`config.mk`:
```
export PLATFORM = asap7
export DESIGN_NAME = vga_timing_controller_flat
export DESIGN_NICKNAME = d
export VERILOG_FILES = /design/src/rtl/vga_timing_controller_pkg.sv /design/src/rtl/vga_timing_controller_if.sv /design/src/rtl/vga_timing_controller_mod_counter.sv /design/src/rtl/vga_timing_controller.sv /design/src/flat_wrapper.sv
export SDC_FILE = /design/constraint.sdc
export NUM_CORES = 1
export LEC_CHECK = 0
export BUFFER_PORTS_ARGS = -buffer_cell BUFx2_ASAP7_75t_R
export CORE_MARGIN = 1
export CORE_UTILIZATION = 50
export CORNER = WC
export DETAILED_ROUTE_END_ITERATION = 7
export HOLD_SLACK_MARGIN = 3.0
export PLACE_DENSITY = 0.85
export SKIP_LAST_GASP = 1
export SLEW_MARGIN = 20
export SYNTH_ARGS = -nofsm -noshare
export SYNTH_HDL_FRONTEND = slang
export SYNTH_SLANG_ARGS = --single-unit
```
`constraint.sdc`:
```
# times in ps, capacitances in fF
create_clock -name CLOCK_25 -period 454 [get_ports CLOCK_25]
set_clock_uncertainty 5 [all_clocks]
set_input_delay 45.4 -clock CLOCK_25 [delete_from_list [all_inputs] [get_ports CLOCK_25]]
set_output_delay 45.4 -clock CLOCK_25 [all_outputs]
set_load 5 [all_outputs]
```
`src/rtl/vga_timing_controller_pkg.sv`:
```
// Shared widths, default 640x480@60 timing and a window-compare helper for
// the VGA timing controller.
package vga_timing_controller_pkg;

  localparam int CNT_W   = 10;  // h/v counter width
  localparam int COORD_W = 12;  // x/y coordinate width seen by the image generator
  localparam int RGB_W   = 3;   // one bit each for R, G, B

  // Visible frame size as the game logic sees it
  localparam int FRAME_WIDTH  = 640;
  localparam int FRAME_HEIGHT = 480;

  // Default 640x480 @ 60 Hz timing (25 MHz pixel clock)
  localparam int   DEF_H_VISIBLE   = FRAME_WIDTH;
  localparam int   DEF_H_FRONT     = 16;
  localparam int   DEF_H_SYNC      = 96;
  localparam int   DEF_H_BACK      = 48;
  localparam int   DEF_V_VISIBLE   = FRAME_HEIGHT;
  localparam int   DEF_V_FRONT     = 10;
  localparam int   DEF_V_SYNC      = 2;
  localparam int   DEF_V_BACK      = 33;
  localparam logic DEF_SYNC_ACTIVE = 1'b0;

  // True when lo <= val < hi
  function automatic logic in_window(input logic [CNT_W-1:0] val, input int lo, input int hi);
    return (int'(val) >= lo) && (int'(val) < hi);
  endfunction

endpackage

```
`src/rtl/vga_timing_controller_if.sv`:
```
// Pixel-side and connector-side signals of the VGA timing controller.
// The controller is the master; the image generator / pins side is the slave.
interface vga_timing_controller_if;
  import vga_timing_controller_pkg::*;

  logic [RGB_W-1:0]   color;        // from image generator, for current x,y
  logic [COORD_W-1:0] x;            // 1-based column, 0 in blanking
  logic [COORD_W-1:0] y;            // 1-based row, 0 in blanking
  logic [RGB_W-1:0]   vga_rgb;
  logic               vga_hsync;
  logic               vga_vsync;
  logic               vga_blank_n;
  logic               frame_tick;

  modport master (
    input  color,
    output x, y, vga_rgb, vga_hsync, vga_vsync, vga_blank_n, frame_tick
  );

  modport slave (
    output color,
    input  x, y, vga_rgb, vga_hsync, vga_vsync, vga_blank_n, frame_tick
  );
endinterface

```
`src/rtl/vga_timing_controller_mod_counter.sv`:
```
// Modulo-N counter with enable, a combinational wrap pulse and
// asynchronous active-low reset.
module mod_counter #(
  parameter int N = 800,
  parameter int W = 10
) (
  input  logic         clk,
  input  logic         rst_n,
  input  logic         i_en,
  output logic [W-1:0] o_count,
  output logic         o_wrap
);
  logic [W-1:0] r_count;

  // Wrap is only meaningful on a cycle where the counter actually advances
  assign o_wrap  = i_en && (r_count == W'(N - 1));
  assign o_count = r_count;

  // Count 0..N-1 while enabled, returning to 0 after N-1
  always_ff @(posedge clk or negedge rst_n) begin
    if (!rst_n) begin
      r_count <= '0;
    end else if (o_wrap) begin
      r_count <= '0;
    end else if (i_en) begin
      r_count <= r_count + 1'b1;
    end
  end
endmodule

```
`src/rtl/vga_timing_controller.sv`:
```
// VGA timing controller: horizontal/vertical raster counters, 1-based pixel
// coordinates for the image generator, and one registered output stage that
// drives RGB, syncs, blank and a once-per-frame tick.
module vga_timing_controller
  import vga_timing_controller_pkg::*;
#(
  parameter int   H_VISIBLE   = DEF_H_VISIBLE,
  parameter int   H_FRONT     = DEF_H_FRONT,
  parameter int   H_SYNC      = DEF_H_SYNC,
  parameter int   H_BACK      = DEF_H_BACK,
  parameter int   V_VISIBLE   = DEF_V_VISIBLE,
  parameter int   V_FRONT     = DEF_V_FRONT,
  parameter int   V_SYNC      = DEF_V_SYNC,
  parameter int   V_BACK      = DEF_V_BACK,
  parameter logic SYNC_ACTIVE = DEF_SYNC_ACTIVE
) (
  input  logic                    CLOCK_25,
  input  logic                    RESET_N,
  vga_timing_controller_if.master bus
);
  localparam int H_TOTAL      = H_VISIBLE + H_FRONT + H_SYNC + H_BACK;
  localparam int V_TOTAL      = V_VISIBLE + V_FRONT + V_SYNC + V_BACK;
  localparam int H_SYNC_START = H_VISIBLE + H_FRONT;
  localparam int H_SYNC_END   = H_SYNC_START + H_SYNC;
  localparam int V_SYNC_START = V_VISIBLE + V_FRONT;
  localparam int V_SYNC_END   = V_SYNC_START + V_SYNC;

  logic [CNT_W-1:0] w_h_cnt;
  logic [CNT_W-1:0] w_v_cnt;
  logic             w_h_wrap;
  logic             w_v_wrap;
  logic             w_visible;
  logic             w_h_sync_on;
  logic             w_v_sync_on;
  logic             w_frame_end;

  logic [RGB_W-1:0] r_rgb;
  logic             r_hsync;
  logic             r_vsync;
  logic             r_blank_n;
  logic             r_frame_tick;

  // Pixel counter runs every clock; line counter advances on pixel wrap
  mod_counter #(.N(H_TOTAL), .W(CNT_W)) u_h_counter (
    .clk     (CLOCK_25),
    .rst_n   (RESET_N),
    .i_en    (1'b1),
    .o_count (w_h_cnt),
    .o_wrap  (w_h_wrap)
  );

  mod_counter #(.N(V_TOTAL), .W(CNT_W)) u_v_counter (
    .clk     (CLOCK_25),
    .rst_n   (RESET_N),
    .i_en    (w_h_wrap),
    .o_count (w_v_cnt),
    .o_wrap  (w_v_wrap)
  );

  // The frame can only end on the last pixel of a line
  a_frame_wrap_on_line_end : assert property (
    @(posedge CLOCK_25) disable iff (!RESET_N) w_v_wrap |-> w_h_wrap);

  assign w_visible   = (int'(w_h_cnt) < H_VISIBLE) && (int'(w_v_cnt) < V_VISIBLE);
  assign w_h_sync_on = in_window(w_h_cnt, H_SYNC_START, H_SYNC_END);
  assign w_v_sync_on = in_window(w_v_cnt, V_SYNC_START, V_SYNC_END);
  assign w_frame_end = (int'(w_h_cnt) == H_TOTAL - 1) && (int'(w_v_cnt) == V_VISIBLE - 1);

  // Coordinates are 1-based so the game's border sits at x==1 / x==FRAME_WIDTH
  assign bus.x = w_visible ? (COORD_W'(w_h_cnt) + COORD_W'(1)) : '0;
  assign bus.y = w_visible ? (COORD_W'(w_v_cnt) + COORD_W'(1)) : '0;

  // Single output register stage; all connector outputs share one cycle of latency
  always_ff @(posedge CLOCK_25 or negedge RESET_N) begin
    if (!RESET_N) begin
      r_rgb        <= '0;
      r_hsync      <= ~SYNC_ACTIVE;
      r_vsync      <= ~SYNC_ACTIVE;
      r_blank_n    <= 1'b0;
      r_frame_tick <= 1'b0;
    end else begin
      r_rgb        <= w_visible ? bus.color : '0;
      r_hsync      <= w_h_sync_on ? SYNC_ACTIVE : ~SYNC_ACTIVE;
      r_vsync      <= w_v_sync_on ? SYNC_ACTIVE : ~SYNC_ACTIVE;
      r_blank_n    <= w_visible;
      r_frame_tick <= w_frame_end;
    end
  end

  assign bus.vga_rgb     = r_rgb;
  assign bus.vga_hsync   = r_hsync;
  assign bus.vga_vsync   = r_vsync;
  assign bus.vga_blank_n = r_blank_n;
  assign bus.frame_tick  = r_frame_tick;
endmodule

```
`src/flat_wrapper.sv`:
```
// flat-port wrapper written by rule: the top's interface ports become plain ports
module vga_timing_controller_flat import vga_timing_controller_pkg::*;
#(
  parameter int   H_VISIBLE   = DEF_H_VISIBLE,
  parameter int   H_FRONT     = DEF_H_FRONT,
  parameter int   H_SYNC      = DEF_H_SYNC,
  parameter int   H_BACK      = DEF_H_BACK,
  parameter int   V_VISIBLE   = DEF_V_VISIBLE,
  parameter int   V_FRONT     = DEF_V_FRONT,
  parameter int   V_SYNC      = DEF_V_SYNC,
  parameter int   V_BACK      = DEF_V_BACK,
  parameter logic SYNC_ACTIVE = DEF_SYNC_ACTIVE
)
  (CLOCK_25, RESET_N, bus_color, bus_x, bus_y, bus_vga_rgb, bus_vga_hsync, bus_vga_vsync, bus_vga_blank_n, bus_frame_tick);
  vga_timing_controller_if bus_i ();
  input  logic CLOCK_25;
  input  logic RESET_N;
  input wire logic [$bits(bus_i.color)-1:0] bus_color;
  output wire logic [$bits(bus_i.x)-1:0] bus_x;
  output wire logic [$bits(bus_i.y)-1:0] bus_y;
  output wire logic [$bits(bus_i.vga_rgb)-1:0] bus_vga_rgb;
  output wire logic [$bits(bus_i.vga_hsync)-1:0] bus_vga_hsync;
  output wire logic [$bits(bus_i.vga_vsync)-1:0] bus_vga_vsync;
  output wire logic [$bits(bus_i.vga_blank_n)-1:0] bus_vga_blank_n;
  output wire logic [$bits(bus_i.frame_tick)-1:0] bus_frame_tick;
  assign bus_i.color = bus_color;
  assign bus_x = bus_i.x;
  assign bus_y = bus_i.y;
  assign bus_vga_rgb = bus_i.vga_rgb;
  assign bus_vga_hsync = bus_i.vga_hsync;
  assign bus_vga_vsync = bus_i.vga_vsync;
  assign bus_vga_blank_n = bus_i.vga_blank_n;
  assign bus_frame_tick = bus_i.frame_tick;
  vga_timing_controller #(.H_VISIBLE(H_VISIBLE), .H_FRONT(H_FRONT), .H_SYNC(H_SYNC), .H_BACK(H_BACK), .V_VISIBLE(V_VISIBLE), .V_FRONT(V_FRONT), .V_SYNC(V_SYNC), .V_BACK(V_BACK), .SYNC_ACTIVE(SYNC_ACTIVE)) u_core (.CLOCK_25(CLOCK_25), .RESET_N(RESET_N), .bus(bus_i));
endmodule
```
==> reports/metrics.cfg, run 1 <==
[logic_synthesis]
synth_commonest_cells=DFFASRHQNx1, INVx1, AND2x2, NOR2x1
synth_cells=159
yosysWarnings=1
synth_seq_cells=27
syn-cell-area_um2=22.8
ys_types=30
ys_top_cells_by_area=DFFASRHQNx1, AND2x2, XNOR2x2
yosysMostFrequentCell=DFFASRHQNx1
async_flop_share=1.00
synth_area_leader_cell=DFFASRHQNx1
yosysSeqAreaShare=0.449
synth_top_area_frac=0.449
yosys_most_used_dff=DFFASRHQNx1
syn_avg_cell_area_um2=0.143

[worst_setup_path]
timing.critical_path.arrival_ps=475
end_kind=primary output
crit_required_ps=404
path_max_fanout=3
startpoint_type=flip-flop
critPathKind=reg2out
worst-r2r-setup-slack_ps=6

[power_and_ir_drop]
p_seq_frac=0.543
powerDensity_mw_per_mm2=2020
intPower_mw=0.0435
ir_drop_uv=878
power_mw=0.0654
combPwrFrac=0.103
p_sw_frac=0.329
p_clk_frac=0.355
leakage_nw=484
power_switching_mw=0.0215

[cts]
clk_latency_ps=78
cts_buffers=3
clkTransAtPathRegs_ps=73
htree_levels=1
cts.path.max_buffers=2
cts_sinks=27
cts_tree=done
cts_root_buffer=BUFx2

[detailed_routing]
wire_per_inst_um=1.48
drt-initial-drc-count=12
postRouteAntennaNets=0
routed_wl_um=461
drc=0
vias=1797
viasPerCell=5.78
dr.pass1.iters=3

[grt]
grt_overflow_total=0
track_usage=0.0702
grt_pass1_vias=1605
grt_max_degree=28
grt_first_pass_wirelength_um=696

[job]
drv_cap=0

[timing]
setup_viol=19
min_period_ps=525
fin_crit_sh=1.16
finalHoldViolations=0
slew_violations=0
tightest_slew_ps=178
slew_headroom=0.443
max_freq_ghz=1.90
rsz0062_at_grt=yes
worst_slack_ps=-71.3
setup-tns-final_ps=-643

[die]
die_x_um=8.75
start_util=0.525
core_um2=43.4
ios=36
die_h_um=8.75
dieArea_um2=76.6
fp-row-count=24

[layout]
regArea_um2=10.2
diodes=0
design_area_um2=32.4
n_fill_cell=193
final_layout_size_suffix_gt1_frac=0.513
multiInputGateArea_um2=10.9
finalNetCount=269
syn2layout_area_growth_pct=42.2

[hold_path]
hold_path.class=in2async

[placed_design]
dp_hpwl_um=318
io_buffers=30
placed_cell_area_um2=28.3
finalWeightedCongestion=0.506

[status]
violations=negative setup slack
outcome=finished with violations

==> what timing repair did <==
action | 4_1_cts | 5_1_grt
hold endpoints to repair | 28 | 0
setup endpoints to repair | 19 | 20
resized for setup | 21 | 39
hold buffers | 9 | 0
setup buffers | 10 | 10
pin swaps | 7 | 15
==> final cells by class <==
cell class | instances | area share
sequential | 27 | 0.316
multi-input combinational | 98 | 0.338
clock buffer | 3 | 0.00675
inverter | 18 | 0.0248
tie | 32 | 0.0432
timing repair buffer | 84 | 0.226
tap | 48 | 0.0432
clock inverter | 1 | 0.00270
==> flip-flops by register name, summed over array words and instances, names as in the netlist <==
name,cells
u_core.bus.frame_tick,1
u_core.bus.vga_blank_n,1
u_core.bus.vga_hsync,1
u_core.bus.vga_rgb,3
u_core.bus.vga_vsync,1
u_core.u_h_counter.o_count,10
u_core.u_v_counter.o_count,10
==> cells in the final DEF, fill, tap and decap left out, drive strengths merged <==
cell       instances
OA211              2
NOR2              11
INV               19
AND5               1
BUF               87
TIELO              5
OAI22              2
AO21               2
NAND2              8
OR2                7
OR3                8
DFFASRHQN         27
OR5                3
OA21               2
OR4                2
AND2              16
TIEHI             27
AND4               4
XNOR2              8
XOR2               6
AND3              10
AOI21              3
OAI21              3
==> power groups by stage <==
stage | combinational (mW) | clock, mW | sequential [mW]
4_1_cts | 0.00653 | 0.0238 | 0.0355
3_5_place_dp | 0.00548 | 0 | 0.0367
5_1_grt | 0.00717 | 0.0250 | 0.0355
2_1_floorplan | 0.00415 | 0 | 0.0367
6_report | 0.00672 | 0.0232 | 0.0355
3_3_place_gp | 0.00543 | 0 | 0.0367
==> through the flow <==
stage	instances	util	hold slack, ps	setup WS [ps]
final	311	0.747	25.5	-71.3
after global routing	311	0.747	24.2	-84.5
after CTS	301	0.701	24.8	-70.1
after detailed placement	278	0.652	75.2	14.6
after global placement	278	0.652	75.0	17.6
after floorplan	189	-	-2.44	-16.3
==> worst max-delay path, cell delays in order (launching register included) <==
cell and delay (ps):
DFFASRHQNx1 109, OR5x1 84, OR3x1 58, OR2x2 41, XNOR2x2 47, AND2x4 30
BUFx6f 27
==> cells by family (layout without fill, tap and decap cells) <==
logic type      Yosys count  after routing  synth area share
simple gates             70             70             0.290
buf+inv                  32            106            0.0883
flops                    27             27             0.449
compound gates           14             14            0.0704
xor+xnor                 14             14            0.0985
other cells               2             32           0.00384
==> final timing paths <==
kind                                                      startpoint                                         to  depth (start not counted)
max                          u_core.u_h_counter.o_count[3]$_DFF_PN0_                                   bus_x[8]                          6
min reg2reg                u_core.u_v_counter.o_count[9]$_DFFE_PN0P_  u_core.u_v_counter.o_count[9]$_DFFE_PN0P_                          1
max in group asynchronous                                    RESET_N            u_core.bus.vga_rgb[2]$_DFF_PN0_                          4
min in group CLOCK_25                                   bus_color[1]            u_core.bus.vga_rgb[1]$_DFF_PN0_                          4
max reg2reg                  u_core.u_h_counter.o_count[3]$_DFF_PN0_            u_core.bus.frame_tick$_DFF_PN0_                          6
min                                                          RESET_N    u_core.u_h_counter.o_count[9]$_DFF_PN0_                          3
==> per-layer routing <==
layer	global-route usage	share of wire	vias to the layer above	wire [um]
M4	0.0214	0.12	19	57
M2	0.146	0.31	980	145
M3	0.146	0.52	120	240
M1	-	-	678	-
M6	0	0	0	0
M7	0	0	-	0
M5	0.0286	0.037	0	17
Power figures use the tool's default switching activity.
==> run 2, diff against run 1 <==
--- a/config.mk
+++ b/config.mk
@@ -6,12 +6,14 @@
 export NUM_CORES = 1
 export LEC_CHECK = 0
 export BUFFER_PORTS_ARGS = -buffer_cell BUFx2_ASAP7_75t_R
+export CELL_PAD_IN_SITES_DETAIL_PLACEMENT = 2
+export CELL_PAD_IN_SITES_GLOBAL_PLACEMENT = 2
 export CORE_MARGIN = 1
-export CORE_UTILIZATION = 50
+export CORE_UTILIZATION = 33
 export CORNER = WC
 export DETAILED_ROUTE_END_ITERATION = 7
 export HOLD_SLACK_MARGIN = 3.0
-export PLACE_DENSITY = 0.85
+export PLACE_DENSITY = 0.84
 export SKIP_LAST_GASP = 1
 export SLEW_MARGIN = 20
 export SYNTH_ARGS = -nofsm -noshare
==> run 2 against run 1 <==
Against the previous run: the run still ends with negative setup slack unresolved; register-to-register slack worse by 43 ps; flip-flop and latch count stayed put; core utilization is 23 points lower; clock-buffer cell count stayed put; power is 1.6% higher; wire length is 48% higher; global-route usage is 0.95 points lower; critical path type unchanged.
==> reports/metrics.cfg, run 2 (synthesis results as in run 1) <==
[timing]
slew_headroom=0.395  ; -0.0482
setup-tns-final_ps=-1087  ; -444 ps
tightest_slew_ps=194  ; +15.4 ps
slew_violations=0  ; unchanged
max_freq_ghz=1.87  ; -1.8%
setup_viol=26  ; +7
finalHoldViolations=0  ; unchanged
min_period_ps=535  ; +9.49 ps
worst_slack_ps=-80.8  ; -9.49 ps
timing.hold.ws_ps=3.77  ; -21.8 ps
fin_crit_sh=1.18  ; +0.0209
rsz0062_at_grt=yes

[detailed_routing]
postRouteAntennaNets=0  ; unchanged
wire_per_inst_um=2.03  ; +37%
routedLengthm2_um=273  ; +88%
routed_wl_um=683  ; +48%
drt-initial-drc-count=30  ; +18
wl_m4_um=34  ; -40%
vias=1936  ; +7.7%
viasPerCell=5.76  ; -0.28%
dr.pass1.iters=2  ; -1
drc=0  ; unchanged
route.m3.wl_um=353  ; +47%

[grt]
track_usage=0.0607  ; -0.00945
grt_overflow_total=0  ; unchanged
grt_pass1_vias=1748  ; +8.9%
grt_max_degree=28  ; unchanged
grt_first_pass_wirelength_um=849  ; +22%

[layout]
design_area_um2=34.8  ; +7.3%
multiInputGateArea_um2=11.3  ; +3.7%
final_cell_mix=BUFx2, DFFASRHQNx1, TIEHIx1
syn2layout_area_growth_pct=52.5
final_layout_size_suffix_gt1_frac=0.547  ; +0.0338
instances_no_fill=336  ; +8.0%
fin_util=0.519  ; -0.227
regArea_um2=10.2  ; unchanged
finalNetCount=282  ; +4.8%
n_fill_cell=456  ; +140%
diodes=0  ; unchanged
layout_commonest_cell=BUFx2

[power_and_ir_drop]
powerDensity_mw_per_mm2=1910  ; -5.3%
leakage_nw=551  ; +14%
ir_drop_uv=823  ; -6.3%
power_mw=0.0665  ; +1.6%

[placed_design]
io_buffers=30  ; unchanged
finalWeightedCongestion=0.535  ; +5.8%
dpl_worst_slack_ps=7.75  ; -6.87 ps
placed_cell_area_um2=28.6  ; +1.0%
dp.cells=289  ; +4.0%
dp_hpwl_um=365  ; +15%

[die]
dieArea_um2=106  ; +39%
core_um2=66.9  ; +54%
die_h_um=10.3  ; +18%
ios=36  ; unchanged
start_util=0.341  ; -0.185
die_x_um=10.3  ; +18%
fp-row-count=30  ; +25%

[status]
outcome=finished with violations
violations=negative setup slack

[worst_setup_path]
slowest_stage=DFFASRHQNx1
path_max_fanout=4  ; +1
crit_buf_inv=1  ; unchanged
critPathKind=reg2out
crit_required_ps=404  ; about the same
crit_chain=OR4x2 > OR3x2 > OR2x4 > NAND2x1 > AND3x2 > BUFx6f
timing.critical_path.arrival_ps=484  ; +9 ps
startpoint_type=flip-flop
crit_family=simple AND/OR/NAND/NOR gates
end_kind=primary output
worst_path_largest_cell_delay_ps=113  ; +4 ps

[cts]
cts_sinks=27  ; unchanged
cts_root_buffer=BUFx2
cts_buffers=3  ; unchanged
cts_tree=done
clk_latency_ps=79  ; +2 ps
htree_levels=1  ; unchanged
clkTransAtPathRegs_ps=75  ; +2 ps
cts.path.max_buffers=2  ; unchanged

[hold_path]
hold_path.class=in2async

[job]
drv_cap=0  ; unchanged

[run 2: changes by cell type in the layout (fill, tap and decap cells not counted), sizes merged]
cell and delta:
BUF +13
[run 2: worst reg2reg max path, stage by stage (launching register included)]
cell and delay (ps):
DFFASRHQNx1 115, OR5x1 84, BUFx3 34, BUFx6f 26, BUFx6f 25, NOR2x2 17
AND5x2 62, BUFx6f 35, AND3x1 37, AO21x1 26
[run 2: worst paths after layout]
| path | end | depth (start not counted) | startpoint | slack (ps) |
|---|---|---|---|---|
| worst max-delay path | bus_y[7] | 6 | u_core.u_v_counter.o_count[3]$_DFFE_PN0P_ | -81 |
| worst min-delay path | u_core.u_v_counter.o_count[4]$_DFFE_PN0P_ | 2 | RESET_N | 4 |
| worst max register to register | u_core.u_v_counter.o_count[2]$_DFFE_PN0P_ | 9 | u_core.u_h_counter.o_count[3]$_DFF_PN0_ | -37 |
| worst min register to register | u_core.u_v_counter.o_count[9]$_DFFE_PN0P_ | 1 | u_core.u_v_counter.o_count[9]$_DFFE_PN0P_ | 96 |
| max in group asynchronous | u_core.bus.vga_hsync$_DFF_PN1_ | 2 | RESET_N | 344 |
| min in group CLOCK_25 | u_core.bus.vga_rgb[2]$_DFF_PN0_ | 4 | bus_color[2] | 25 |
[run 2: report_power, final]
group / internal (mW) / total (mW) / switching (mW) / leakage [nW]
Clock: 0.00642 / 0.0242 / 0.0177 / 4.24
Sequential: 0.0354 / 0.0355 / 0.000118 / 58.5
Combinational: 0.00154 / 0.00682 / 0.00479 / 488
[run 2: cell type report]
type                       count  area share
multi-input combinational     98       0.326
sequential                    27       0.294
timing repair buffer          97       0.257
tap                           60      0.0503
tie                           32      0.0403
inverter                      18      0.0231
clock buffer                   3     0.00629
clock inverter                 1     0.00252
[run 2: per-layer routing]
layer  up-vias  share of wire  GRT usage
M2        1103           0.40      0.132
M7           -              0          0
M4          25          0.050     0.0112
M3         104           0.52      0.131
M5           0          0.032     0.0183
M6           0              0          0
M1         704              -          -
[run 2: what timing repair did]
item | CTS | global route
setup buffers | 12 | 28
pin swaps | 11 | 15
resized for setup | 36 | 53
hold endpoints to repair | 28 | 0
endpoints found under the setup margin | 19 | 24
hold buffers | 7 | 0
